## src/rtl/traffic_ctrl_param.sv

```systemverilog
// Two-road traffic-light controller with its own phase timer, all-red clearance,
// pedestrian green shortening and a night flashing-yellow mode.
module traffic_ctrl_param #(
  parameter int unsigned CNT_W     = 6,
  parameter int unsigned GREEN_NS  = 45,
  parameter int unsigned GREEN_EW  = 30,
  parameter int unsigned YELLOW    = 3,
  parameter int unsigned ALL_RED   = 1,
  parameter int unsigned PED_GREEN = 5
) (
  input  logic             clk1,
  input  logic             clr,
  input  logic             tick,
  input  logic             ped_req,
  input  logic             night,
  output logic [5:0]       lights,
  output logic [CNT_W-1:0] remain,
  output logic [2:0]       phase
);

  typedef enum logic [2:0] {
    NS_G  = 3'd0,
    NS_Y  = 3'd1,
    AR1   = 3'd2,
    EW_G  = 3'd3,
    EW_Y  = 3'd4,
    AR2   = 3'd5,
    FLASH = 3'd6
  } state_t;

  localparam logic [CNT_W-1:0] LD_NS  = CNT_W'(GREEN_NS - 1);
  localparam logic [CNT_W-1:0] LD_EW  = CNT_W'(GREEN_EW - 1);
  localparam logic [CNT_W-1:0] LD_Y   = CNT_W'(YELLOW - 1);
  localparam logic [CNT_W-1:0] LD_AR  = CNT_W'(ALL_RED - 1);
  localparam logic [CNT_W-1:0] LD_PED = CNT_W'(PED_GREEN - 1);

  state_t           state_q, state_d;
  logic [CNT_W-1:0] remain_q, remain_d;
  logic             flash_q, flash_d;
  logic             ped_q, ped_d;

  function automatic state_t next_of(input state_t s);
    case (s)
      NS_G:    next_of = NS_Y;
      NS_Y:    next_of = AR1;
      AR1:     next_of = EW_G;
      EW_G:    next_of = EW_Y;
      EW_Y:    next_of = AR2;
      default: next_of = NS_G;
    endcase
  endfunction

  function automatic logic [CNT_W-1:0] dur_m1(input state_t s);
    case (s)
      NS_G:       dur_m1 = LD_NS;
      EW_G:       dur_m1 = LD_EW;
      NS_Y, EW_Y: dur_m1 = LD_Y;
      AR1, AR2:   dur_m1 = LD_AR;
      default:    dur_m1 = '0;
    endcase
  endfunction

  always_ff @(posedge clk1 or posedge clr) begin
    if (clr) begin
      state_q  <= NS_G;
      remain_q <= LD_NS;
      flash_q  <= 1'b0;
      ped_q    <= 1'b0;
    end else begin
      state_q  <= state_d;
      remain_q <= remain_d;
      flash_q  <= flash_d;
      ped_q    <= ped_d;
    end
  end

  always_comb begin
    state_d  = state_q;
    remain_d = remain_q;
    flash_d  = flash_q;
    // The unused code 7 recovers without waiting for a tick.
    if (3'(state_q) == 3'd7) begin
      state_d  = AR2;
      remain_d = LD_AR;
    end else if (tick) begin
      if (night && state_q != FLASH) begin
        state_d  = FLASH;
        remain_d = '0;
        flash_d  = 1'b0;
      end else if (state_q == FLASH) begin
        if (!night) begin
          state_d  = AR2;
          remain_d = LD_AR;
        end else begin
          flash_d = ~flash_q;
        end
      end else if (remain_q == '0) begin
        state_d  = next_of(state_q);
        remain_d = dur_m1(next_of(state_q));
      end else if ((state_q == NS_G || state_q == EW_G) && ped_q && remain_q > LD_PED) begin
        remain_d = LD_PED;
      end else begin
        remain_d = remain_q - CNT_W'(1);
      end
    end
  end

  // A fresh request outranks a clear landing on the same cycle.
  always_comb begin
    ped_d = ped_q;
    if (state_d != state_q && (state_d == AR1 || state_d == AR2 || state_d == FLASH))
      ped_d = 1'b0;
    if (ped_req)
      ped_d = 1'b1;
  end

  always_comb begin
    case (state_q)
      NS_G:    lights = 6'b100001;
      NS_Y:    lights = 6'b010001;
      EW_G:    lights = 6'b001100;
      EW_Y:    lights = 6'b001010;
      FLASH:   lights = flash_q ? 6'b000000 : 6'b010010;
      default: lights = 6'b001001;
    endcase
  end

  assign remain = remain_q;
  assign phase  = 3'(state_q);

endmodule

```

## config.mk

```make
export PLATFORM = asap7
export DESIGN_NAME = traffic_ctrl_param
export DESIGN_NICKNAME = d
export VERILOG_FILES = /design/src/rtl/traffic_ctrl_param.sv
export SDC_FILE = /design/constraint.sdc
export NUM_CORES = 1
export LEC_CHECK = 0
export ABC_CLOCK_PERIOD_IN_PS = 150
export BUFFER_PORTS_ARGS = -buffer_cell BUFx2_ASAP7_75t_R
export CORE_ASPECT_RATIO = 1.5
export CORE_UTILIZATION = 32
export CORNER = BC
export DETAILED_ROUTE_END_ITERATION = 10
export HOLD_SLACK_MARGIN = 15.0
export PLACE_DENSITY_LB_ADDON = 0.08
export SLEW_MARGIN = 10
export SYNTH_ARGS = -nofsm -noshare
export SYNTH_HDL_FRONTEND = slang
export SYNTH_SLANG_ARGS = --single-unit
export TNS_END_PERCENT = 5
```

## constraint.sdc

```tcl
# times in ps, capacitances in fF
create_clock -name clk1 -period 150 [get_ports clk1]
set_input_delay 22.5 -clock clk1 [delete_from_list [all_inputs] [get_ports clk1]]
set_output_delay 22.5 -clock clk1 [all_outputs]
set_load 0.5 [all_outputs]
```

# Word level (Yosys, flattened, before mapping)
# Cells that the tools add are included.
[totals] regBits=11 output_inout_bits=15 wordCells=67
[op_classes] add_sub_neg=1 magnitude_cmp=1 n_eq_ne=15 n_mux=27 bitwise=2 n_reduce_logical=17
[ops] cell="$mux 6" n=7
[ops] cell="$mux 3" n=11
[ops] cell="$pmux 6 s5" n=1
[ops] cell="$eq 3x3->1 const B" n=6
[ops] cell="$pmux 6 s3" n=1
[ops] cell="$pmux 3 s5" n=1
[ops] cell="$eq 3x2->1 const B" n=4
[ops] cell="$reduce_bool 2->1" n=4
[ops] cell="$eq 3x1->1 const B" n=2
[ops] cell="$gt 6x3->1 const B" n=1
[ops] cell="$logic_not 3->1" n=2
[ops] cell="$logic_not 6->1" n=1
[ops] cell="$sub 6x1->6 const B" n=1
[ops] cell="$mux 1" n=5
[ops] cell="$mux 5" n=1
[ops] cell="$logic_and 1x1->1" n=4
[ops] cell="$ne 4x4->1 const B" n=1
[ops] cell="$reduce_and 4->1" n=1
[ops] cell="$logic_or 1x1->1" n=3
[ops] cell="$ne 3x3->1" n=1
[ops] cell="$ne 3x3->1 const B" n=1
[ops] cell="$not 1->1" n=2
[ops] cell="$reduce_and 2->1" n=1
[ops] cell="$reduce_or 2->1" n=1

# Longest topological paths before layout
# Gate-level depths: netlist of run 1.
[depth] depth_word=15 ltp_mapped=6

# Worst setup path after synthesis of run 1
# Ideal clock, no wire load.
[synth_timing] path_kind="register -> register" from="reg remain_q[0], in the netlist remain[0]" to="reg remain_q[0], in the netlist remain[0]" setup_time_ps=14.9 arrival_time_ps=153.1 t_required_ps=135.1 path_slack_ps=-18.0 path_stages_with_launch=6 n_path_buf=0 cell_sequence="DFFASRHQNx1 -> AND3x1 -> AND2x2 -> AND4x1 -> AO21x1 -> AO32x1"
[synth_via] elab_chain_cells=8
[synth_rtl] item="start, declared" line_no="38" source="logic [CNT_W-1:0] remain_q, remain_d;"
[synth_rtl] item="start signal, assigned" line_no="71" source="remain_q <= remain_d;"
[synth_rtl] item="$gt 6x3->1" line_no="100" source="end else if ((state_q == NS_G || state_q == EW_G) && ped_q && remain_q > LD_PED) begin"
[synth_rtl] item="$logic_and 1x1->1" line_no="100"
[synth_rtl] item="$mux 6" line_no="100"
[synth_rtl] item="$mux 6 *" line_no="97" source="end else if (remain_q == '0) begin"
[synth_rtl] item="$mux 6 *" line_no="90" source="end else if (state_q == FLASH) begin"
[synth_rtl] item="$mux 6 *" line_no="86" source="if (night && state_q != FLASH) begin"
[synth_rtl] item="$mux 6 *" line_no="85" source="end else if (tick) begin"
[synth_rtl] item="$mux 6 *" line_no="82" source="if (3'(state_q) == 3'd7) begin"
# Mark *: on every way between the ends. The rest lies on a longest branch, timed or not. The select of a mux whose other input is x is not followed.
# A chain may end at the register's enable or synchronous reset.

# Worst setup path after layout of run 1
[layout_timing] from="reg state_q[0], in the netlist phase[0]" to="out lights[3]"
[layout_via] elab_chain_cells=2
[layout_rtl] item="start, declared" line_no="37" source="state_t state_q, state_d;"
[layout_rtl] item="start signal, assigned" line_no="70" source="state_q <= state_d;"
[layout_rtl] item="$eq 3x3->1, or another cell as far along" line_no="118" source="case (state_q)"
[layout_rtl] item="$pmux 6 s5 *" line_no="118"
[layout_rtl] item="end, declared" line_no="16" source="output logic [5:0] lights,"
# Mark *: on every way between the ends. The rest lies on a longest branch, timed or not.

==> results of run 1 <==
[critical path, delay by kind of cell (launching register included)]
kind                   cells  cell delay [ps]
AND/OR/NAND/NOR            1               18
AO/OA/AOI/OAI              1               13
buffers and inverters      4               52
flip-flops                 1               46
[worst paths after layout]
| path | slack, ps | depth (start not counted) | end |
|---|---|---|---|
| min in group asynchronous | 19 | 3 | phase[2] |
| hold / removal | 17 | 4 | flash_q |
| max in group asynchronous | 92 | 3 | remain[2] |
| hold reg to reg | 43 | 1 | flash_q |
| setup / recovery | -33 | 6 | lights[3] |
| setup reg to reg | -30 | 6 | remain[1] |
[per-layer routing]
layer | track usage | wire length, um | vias up
M1 | - | - | 499
M2 | 0.115 | 111 | 669
M3 | 0.135 | 185 | 55
M4 | 0.0211 | 23 | 11
M5 | 0.0208 | 9 | 0
M6 | 0 | 0 | 0
M7 | 0 | 0 | -
[registers in the layout, summed over array words and instances, names as in the netlist]
signal   count
remain       6
flash_q      1
ped_q        1
phase        3
[area by class of cell]
cell class	count	area, sq um	area share
inverter	15	0.714	0.0349
sequential	11	4.17	0.204
tie	11	0.481	0.0235
multi-input combinational	75	7.87	0.385
timing repair buffer	59	5.31	0.259
tap	56	1.63	0.0798
clock buffer	4	0.292	0.0142
[metrics by stage]
step	utilization	instances	power [uW]	setup slack [ps]
global route	0.528	231	1350	-39.4
CTS	0.523	230	1280	-34.1
global placement	0.488	219	1130	-23.7
detailed placement	0.488	219	1130	-24.4
finish	0.528	231	1300	-32.8
floorplan	-	117	783	-16.7
[cell usage in the layout (no fill, tap or decap), types with 3 or more instances in the layout]
cell type    netlist  routed
BUFx3              3      36
AND4x1             5       5
NOR2x1             8       8
DFFASRHQNx1       11      11
NAND2x1            3       3
AND2x2            11       9
OAI21x1            3       3
AO32x1             5       5
OA21x2             7       7
AND3x1             9       7
AO21x1             7       7
TIEHIx1            1      11
BUFx6f             1       4
INVx1             13      13
BUFx2              1      22
[cell families after synthesis]
logic type | after synthesis | synth area share
buffers and inverters | 20 | 0.0907
AND/OR/NAND/NOR | 42 | 0.298
AO/OA/AOI/OAI | 32 | 0.275
flip-flops | 11 | 0.320
other | 1 | 0.00336
XOR/XNOR | 1 | 0.0123
[what timing repair did]
action                                  CTS  global route
endpoints found under the setup margin   19            20
hold buffers                              3             0
cloned                                    0             0
gates resized for setup                  12             1
setup buffers                             4             1
hold endpoints to repair                  9             0
pin swaps                                 9             1
[power by group]
group	switching (uW)	total [uW]	internal, uW
Sequential	31.6	194	162
Combinational	431	1030	599
Clock	39.8	75.2	35.4
==> key figures, run 1 <==
Setup path
  – Slowest CP cell: DFFASRHQNx1
  – Most frequent CP cell: BUFx3
  – Worst setup SP type: flop
  – Crit-path cells: BUFx3 -> INVx3 -> BUFx6f -> OR3x1 -> OA21x2 -> BUFx3
  – Setup crit start: phase[0]
  – Worst EP arrival: 160 ps
  – Max FO, Critical Path: 4
  – Worst R2R Start: phase[1]
  – CP max stage delay: 46 ps
  – Req. time, crit path: 128 ps
  – Worst setup path class: flop to output pin
  – Crit. End Element: output pin

Timing
  – # setup viols final: 19
  – PnR worst setup slack: -32.8 ps
  – Final Max Tran Viols: 0
  – Tcrit/Tclk final: 1.22
  – Hold_ws: 16.9 ps
  – Post-layout min period: 183 ps
  – Least-Margin Pin Slew: 80.0 ps
  – Max-Slew Margin vs Limit: 0.750
  – Final hold vios: 0
  – Fin Setup TNS: -374 ps
  – RSZ-0062 raised after global routing: yes
  – Fmax achieved: 5470 MHz
  – Worst clock skew: 1.81 ps

Clocking
  – CTS tree: done
  – CTS Buf Count: 3
  – CTS HTree Levels: 1
  – Clock-pin slew on the worst setup and hold paths: 17 ps
  – Skew-Pair Late Insertion Delay: 30 ps
  – Clk root buf: BUFx2
  – Clock Path Buffers: 2
  – Clock sink count: 11

Run status
  – Status: finished with violations
  – Failing checks: setup timing

Routing
  – Vias: 1,234
  – Routed WL: 329 um
  – Drt drc: 0
  – ANT nets after route: 0
  – First drt pass iteration count: 1
  – Via/cell ratio: 5.34
  – DRC marker count from the first detailed-route iteration: 0
  – WL/cell: 1.42 um

Final layout
  – Finished Cell Area: 20.5 sq um
  – # diodes: 0
  – Area grow syn2layout: 57.2%
  – # fillers: 235
  – Share of post-route cells with drive strength above 1: 0.526
  – Fin nets: 181

Logic synthesis
  – Flops & latches, synth: 11
  – Post-synth top area share: 0.320
  – Synth cell types: 29
  – Cell count after synthesis: 107
  – Area of the mapped netlist: 13.0 sq um
  – Synth area leader: DFFASRHQNx1
  – Ranking of synthesized cells by area: DFFASRHQNx1 32%, AND2x2 7.4%, AND3x1 6.0%
  – Post-synth ARST share: 1.00
  – Top_reg_cell synth: DFFASRHQNx1
  – Register area share after synthesis: 0.320
  – Avg Inst Size Synth: 0.122 sq um
  – Syn. warnings: 1
  – Commonest cells post-synth: 13 x INVx1, 11 x AND2x2, 11 x DFFASRHQNx1
  – Top-count cell post-synth: INVx1

Global route
  – Overall Global Routing Usage: 0.0608
  – First-pass GRT wire length: 551 um
  – GR Overflow Total: 0
  – Vias in the first global route: 1,226
  – Pin count of the biggest net entering global routing: 12

Min path
  – HP Class: input port to flop
  – Hold path start: tick

Die
  – Die Area: 70.7 sq um
  – Site row count: 28
  – IO Pins: 20
  – Core Area: 38.8 sq um
  – Die X: 7.21 um
  – Die Height: 9.81 um
  – Initial Util: 0.336

Pwr
  – P_leak: 0.0126 uW
  – PwrDens: 63,500 nW/um^2
  – Max VDD drop: 23.8 mV

Place
  – Hpwl dp: 275 um
  – Placed Instance Area: 18.9 sq um
  – IO buf count: 19
  – Placer congestion estimate: 0.530

Job
  – Max-Cap Viols: 0
(Power assumes the default switching activity.)
==> run 2: changes to the inputs <==
Settings changed: CTS_BUF_LIST set to BUFx2_ASAP7_75t_R BUFx4_ASAP7_75t_R BUFx8_ASAP7_75t_R, GPL_TIMING_DRIVEN set to 0.
==> key figures, run 2 (synthesis gave the netlist of run 1 again) <==
Job
  – Max-Cap Viols: 0 (unchanged)

Setup path
  – Setup crit start: phase[0] (unchanged)
  – Crit. End Element: flop (was output pin)
  – Req. time, crit path: 179 ps (was 128 ps)
  – Worst R2R Start: phase[0] (was phase[1])
  – Worst setup path class: flop to flop (was flop to output pin)
  – Worst EP arrival: 208 ps (was 160 ps)
  – Worst setup SP type: flop (unchanged)
  – Max FO, Critical Path: 4 (unchanged)

Timing
  – Post-layout min period: 179 ps (was 183 ps)
  – Max-Slew Margin vs Limit: 0.761 (was 0.750)
  – # setup viols final: 14 (was 19)
  – Tcrit/Tclk final: 1.19 (was 1.22)
  – RSZ-0062 raised after global routing: yes (unchanged)
  – Worst clock skew: 1.87 ps (was 1.81 ps)
  – Final Max Tran Viols: 0 (unchanged)
  – Fmax achieved: 5590 MHz (was 5470 MHz)
  – Least-Margin Pin Slew: 76.5 ps (was 80.0 ps)
  – PnR worst setup slack: -28.8 ps (was -32.8 ps)
  – Final hold vios: 0 (unchanged)

Final layout
  – Max FFs per register: 6 (unchanged)
  – Commonest non-fill, non-tap cell in the layout: BUFx2 (was BUFx3)
  – Area grow syn2layout: 43.0% (was 57.2%)
  – Non-Filler Instances: 211 (was 231)
  – Fin nets: 161 (was 181)
  – # diodes: 0 (unchanged)
  – Share of post-route cells with drive strength above 1: 0.471 (was 0.526)
  – Final Core Density: 0.480 (was 0.528)
  – Register Area: 4.17 sq um (unchanged)
  – Highest-count cells in the layout ignoring fill and taps: 24 x BUFx2, 15 x BUFx3, 12 x INVx1, 11 x DFFASRHQNx1, 11 x TIEHIx1 (was 36 x BUFx3, 22 x BUFx2, 13 x INVx1, 11 x DFFASRHQNx1, 11 x TIEHIx1)
  – # fillers: 243 (was 235)
  – Combined area of the multi-input logic cells: 7.93 sq um (was 7.87 sq um)

Clocking
  – Clock-pin slew on the worst setup and hold paths: 17 ps (about the same)
  – CTS HTree Levels: 1 (unchanged)
  – Clock Path Buffers: 2 (unchanged)
  – Clk root buf: BUFx2 (unchanged)
  – CTS Buf Count: 3 (unchanged)
  – CTS tree: done (unchanged)
  – Skew-Pair Late Insertion Delay: 30 ps (about the same)
  – Clock sink count: 11 (unchanged)

Min path
  – Hold path start: night (was tick)
  – HP Class: input port to flop (unchanged)

Routing
  – Via/cell ratio: 5.38 (was 5.34)
  – ANT nets after route: 0 (unchanged)
  – Routed WL: 315 um (was 329 um)
  – First drt pass iteration count: 3 (was 1)
  – DRC marker count from the first detailed-route iteration: 1 (was 0)
  – WL/cell: 1.49 um (was 1.42 um)
  – Vias: 1,136 (was 1,234)
  – Drt drc: 0 (unchanged)

Place
  – Hpwl dp: 235 um (was 275 um)
  – Placer congestion estimate: 0.509 (was 0.530)
  – DP Cell Count: 191 (was 219)
  – IO buf count: 18 (was 19)

Global route
  – Vias in the first global route: 1,160 (was 1,226)
  – Overall Global Routing Usage: 0.0585 (was 0.0608)
  – Pin count of the biggest net entering global routing: 12 (unchanged)
  – GR Overflow Total: 0 (unchanged)
  – First-pass GRT wire length: 523 um (was 551 um)

Die
  – IO Pins: 20 (unchanged)
  – Die Height: 9.81 um (unchanged)
  – Die X: 7.21 um (unchanged)
  – Core Area: 38.8 sq um (unchanged)
  – Site row count: 28 (unchanged)
  – Die Area: 70.7 sq um (unchanged)
  – Initial Util: 0.336 (unchanged)

Pwr
  – PwrDens: 62,000 nW/um^2 (was 63,500 nW/um^2)
  – Max VDD drop: 18.2 mV (was 23.8 mV)
  – P_leak: 0.0109 uW (was 0.0126 uW)

Run status
  – Failing checks: setup timing (unchanged)
  – Status: finished with violations (unchanged)
[run 2: worst paths after layout]
| path | to | slack, ps | cells after the start |
|---|---|---|---|
| max reg2reg | remain[1] | -29 | 6 |
| max | remain[1] | -29 | 6 |
| min reg2reg | flash_q | 44 | 1 |
| max in group asynchronous | remain[2] | 95 | 3 |
| min | phase[2] | 16 | 3 |
| min in group asynchronous | phase[1] | 17 | 3 |
[run 2: per-stage QoR]
stage                     hold WS (ps)  setup TNS (ps)  power, uW  area [sq um]  setup WS, ps
after floorplan                   22.4           -89.6        783          13.5         -16.7
after global placement            34.7            -171        920          16.4         -28.9
after detailed placement          35.1            -170        922          16.4         -29.2
after CTS                         15.3            -273       1150          18.5         -26.8
after global routing              16.0            -338       1200          18.6         -30.8
final                             16.4            -286       1150          18.6         -28.8
[run 2: metal layers]
layer	wire length, um	global-route usage	vias up
M7	0	0	-
M6	0	0	0
M5	11	0.0225	0
M4	21	0.0218	13
M3	173	0.134	34
M2	108	0.102	631
M1	-	-	458
[run 2: report_power, final]
part | internal (uW) | switching, uW | leakage, uW
combinational | 486 | 389 | 0.00952
clock | 35.4 | 40.2 | 0.000174
sequential | 162 | 41.0 | 0.00122
total | 683 | 471 | 0.0109
[run 2: what timing repair did]
item                                    in CTS  in global routing
endpoints found under the setup margin      16                 16
pin swaps                                    6                  5
resized for setup                           16                  0
hold buffers                                 4                  0
setup buffers                               11                  1
endpoints found under the hold margin       11                  0
[run 2: worst max-delay path, stage by stage, from the launching register on]
cell,delay (ps)
DFFASRHQNx1,48
BUFx3,17
XOR2x2,19
OR3x1,23
OA211x2,28
AO32x1,24
AO21x2,18
[run 2: layout make-up]
type                    count  share of cell area
inverters                  15              0.0407
plain buffers               5              0.0329
multi-input cells          75               0.426
tie cells                  11              0.0258
clock buffers               4              0.0157
repair buffers             34               0.147
well taps                  56              0.0877
flip-flops and latches     11               0.224
==> run 3: changes to the inputs <==
Settings changed: ABC_AREA set to 1.
==> key figures, run 3 <==
Run status
  – Status: finished with violations (unchanged)
  – Failing checks: setup timing (unchanged)

Logic synthesis
  – Area of the mapped netlist: 17.3 sq um (was 13.0 sq um)
  – Flops & latches, synth: 11 (unchanged)
  – Syn. warnings: 1 (unchanged)
  – Post-synth top area share: 0.241 (was 0.320)
  – Cell count after synthesis: 137 (was 107)
  – Synth area leader: DFFASRHQNx1 (unchanged)
  – Top_reg_cell synth: DFFASRHQNx1 (unchanged)
  – Top-count cell post-synth: INVx1 (unchanged)
  – Register area share after synthesis: 0.241 (was 0.320)
  – Commonest cells post-synth: 17 x INVx1, 14 x NOR2x1, 12 x AOI21x1 (was 13 x INVx1, 11 x AND2x2, 11 x DFFASRHQNx1)
  – Avg Inst Size Synth: 0.126 sq um (was 0.122 sq um)
  – Ranking of synthesized cells by area: DFFASRHQNx1 24%, AOI21x1 8.1%, NOR2x1 7.1% (was DFFASRHQNx1 32%, AND2x2 7.4%, AND3x1 6.0%)
  – Synth cell types: 33 (was 29)
  – Post-synth ARST share: 1.00 (unchanged)

Timing
  – Worst clock skew: 1.82 ps (was 1.87 ps)
  – Final hold vios: 0 (unchanged)
  – Post-layout min period: 196 ps (was 179 ps)
  – Max-Slew Margin vs Limit: 0.753 (was 0.761)
  – RSZ-0062 raised after global routing: yes (unchanged)
  – # setup viols final: 19 (was 14)
  – Final Max Tran Viols: 0 (unchanged)
  – Least-Margin Pin Slew: 79.0 ps (was 76.5 ps)
  – PnR worst setup slack: -46.0 ps (was -28.8 ps)
  – Tcrit/Tclk final: 1.31 (was 1.19)
  – Fmax achieved: 5100 MHz (was 5590 MHz)

Die
  – Die X: 8.00 um (was 7.21 um)
  – Site row count: 33 (was 28)
  – IO Pins: 20 (unchanged)
  – Core Area: 52.9 sq um (was 38.8 sq um)
  – Die Area: 88.1 sq um (was 70.7 sq um)
  – Initial Util: 0.327 (was 0.336)
  – Die Height: 11.0 um (was 9.81 um)

Clocking
  – Clock-pin slew on the worst setup and hold paths: 17 ps (about the same)
  – Skew-Pair Late Insertion Delay: 31 ps (was 30 ps)
  – Clock sink count: 11 (unchanged)
  – Clk root buf: BUFx2 (unchanged)
  – Clock Path Buffers: 2 (unchanged)
  – CTS Buf Count: 3 (unchanged)
  – CTS tree: done (unchanged)
  – CTS HTree Levels: 1 (unchanged)

Setup path
  – Req. time, crit path: 169 ps (was 179 ps)
  – Crit. End Element: flop (unchanged)
  – Worst setup SP type: flop (unchanged)
  – Worst R2R Setup Slack: -46 ps (was -29 ps)
  – Worst EP arrival: 215 ps (was 208 ps)
  – Worst Setup EP: ped_q (was remain[1])
  – Worst Reg-to-Reg Cells: 11 (was 6)
  – Worst R2R Start: phase[1] (was phase[0])
  – Max FO, Critical Path: 4 (unchanged)
  – R2r endpoint: ped_q (was remain[1])
  – Setup crit start: phase[1] (was phase[0])
  – Worst setup path class: flop to flop (unchanged)

Pwr
  – Pwr Total: 1830 uW (was 1150 uW)
  – P_leak: 0.0136 uW (was 0.0109 uW)
  – Max VDD drop: 10.1 mV (was 18.2 mV)
  – PwrDens: 76,900 nW/um^2 (was 62,000 nW/um^2)

Final layout
  – Non-Filler Instances: 254 (was 211)
  – # diodes: 0 (unchanged)
  – Share of post-route cells with drive strength above 1: 0.484 (was 0.471)
  – Register Area: 4.17 sq um (unchanged)
  – Max FFs per register: 6 (unchanged)
  – Combined area of the multi-input logic cells: 11.2 sq um (was 7.93 sq um)
  – Highest-count cells in the layout ignoring fill and taps: 23 x BUFx2, 14 x INVx1, 14 x BUFx3, 12 x AOI21x1 (was 24 x BUFx2, 15 x BUFx3, 12 x INVx1, 11 x DFFASRHQNx1, 11 x TIEHIx1)
  – Area grow syn2layout: 37.2% (was 43.0%)
  – Finished Cell Area: 23.7 sq um (was 18.6 sq um)
  – Fin nets: 194 (was 161)
  – # fillers: 294 (was 243)
  – Commonest non-fill, non-tap cell in the layout: BUFx2 (unchanged)

Routing
  – First drt pass iteration count: 2 (was 3)
  – Vias: 1,321 (was 1,136)
  – ANT nets after route: 0 (unchanged)
  – DRC marker count from the first detailed-route iteration: 8 (was 1)
  – Drt drc: 0 (unchanged)
  – WL/cell: 1.56 um (was 1.49 um)
  – Via/cell ratio: 5.20 (was 5.38)
  – Routed WL: 396 um (was 315 um)

Place
  – Placer congestion estimate: 0.494 (was 0.509)
  – IO buf count: 19 (was 18)
  – Placed Instance Area: 21.2 sq um (was 16.4 sq um)
  – DP Cell Count: 232 (was 191)
  – Hpwl dp: 309 um (was 235 um)

Global route
  – Vias in the first global route: 1,335 (was 1,160)
  – GR Overflow Total: 0 (unchanged)
  – Overall Global Routing Usage: 0.0578 (was 0.0585)
  – Pin count of the biggest net entering global routing: 12 (unchanged)
  – First-pass GRT wire length: 638 um (was 523 um)

Min path
  – HP Class: input port to asynchronous set/reset pin (was input port to flop)

Job
  – Max-Cap Viols: 0 (unchanged)
## run 3: cell count changes in the layout (fill, tap and decap cells not counted), sizes merged, moves of 7 or more
cell / change
AOI21: +10
OAI21: +7
AND3: -8
NOR2: +11
INV: +9
NAND2: +10
## run 3: logic make-up after synthesis
logic type,after synthesis,share of synthesized area
simple gates,48,0.308
compound gates,44,0.286
other cells,1,0.00253
xor+xnor,3,0.0278
buf+inv,30,0.135
flops,11,0.241
## run 3: where the power goes
| group | internal (uW) | switching [uW] | leakage (uW) |
|---|---|---|---|
| Combinational | 708 | 827 | 0.0123 |
| Clock | 35.5 | 43.3 | 0.000174 |
| Sequential | 172 | 40.3 | 0.00122 |
## run 3: worst min path at each step
| stage | startpoint | to | slack, ps |
|---|---|---|---|
| 2_1_floorplan | ped_req | ped_q | 22 |
| 3_3_place_gp | ped_req | ped_q | 34 |
| 3_5_place_dp | ped_req | ped_q | 34 |
| 4_1_cts | tick | phase[1] | 17 |
| 5_1_grt | tick | phase[1] | 17 |
| 6_report | clr | phase[2] | 18 |
## run 3: what timing repair did
| action | 4_1_cts | 5_1_grt |
|---|---|---|
| setup endpoints to repair | 20 | 20 |
| setup buffers | 12 | 3 |
| pin swaps | 7 | 9 |
| hold buffers | 3 | 0 |
| gates resized for setup | 12 | 12 |
| endpoints found under the hold margin | 9 | 0 |
## run 3: per-layer routing
layer / part of all wire / GRT usage / wire, um
M2: 0.33 / 0.104 / 129
M3: 0.61 / 0.144 / 242
M4: 0.035 / 0.0115 / 14
M5: 0.025 / 0.0163 / 10
M6: 0 / 0 / 0
M7: 0 / 0 / 0
## run 3: area by class of cell
cell class / instances / area share
clock buffer: 4 / 0.0123
tap: 66 / 0.0811
multi-input combinational: 95 / 0.474
buffer: 6 / 0.0430
inverter: 24 / 0.0608
sequential: 11 / 0.176
tie: 11 / 0.0203
timing repair buffer: 37 / 0.133
## run 3: through the flow
stage,hold WS (ps),util,TNS (ps),worst slack (ps)
finish,18.1,0.448,-490,-46.0
detailed placement,34.4,0.400,-362,-50.6
CTS,17.4,0.436,-461,-46.0
global placement,34.2,0.400,-359,-50.0
floorplan,21.7,-,-211,-38.3
global route,17.2,0.448,-589,-52.1
## run 3: critical path, cell delays in order, from the launching register on
cell and delay (ps):
DFFASRHQNx1 44, BUFx12 22, NOR2x2 15, INVx4 10
AO21x2 18, AOI21x1 12, INVx2 10, NAND2x2 10
INVx4 7, NOR2x1 7, AO21x1 17, OAI21x1 9
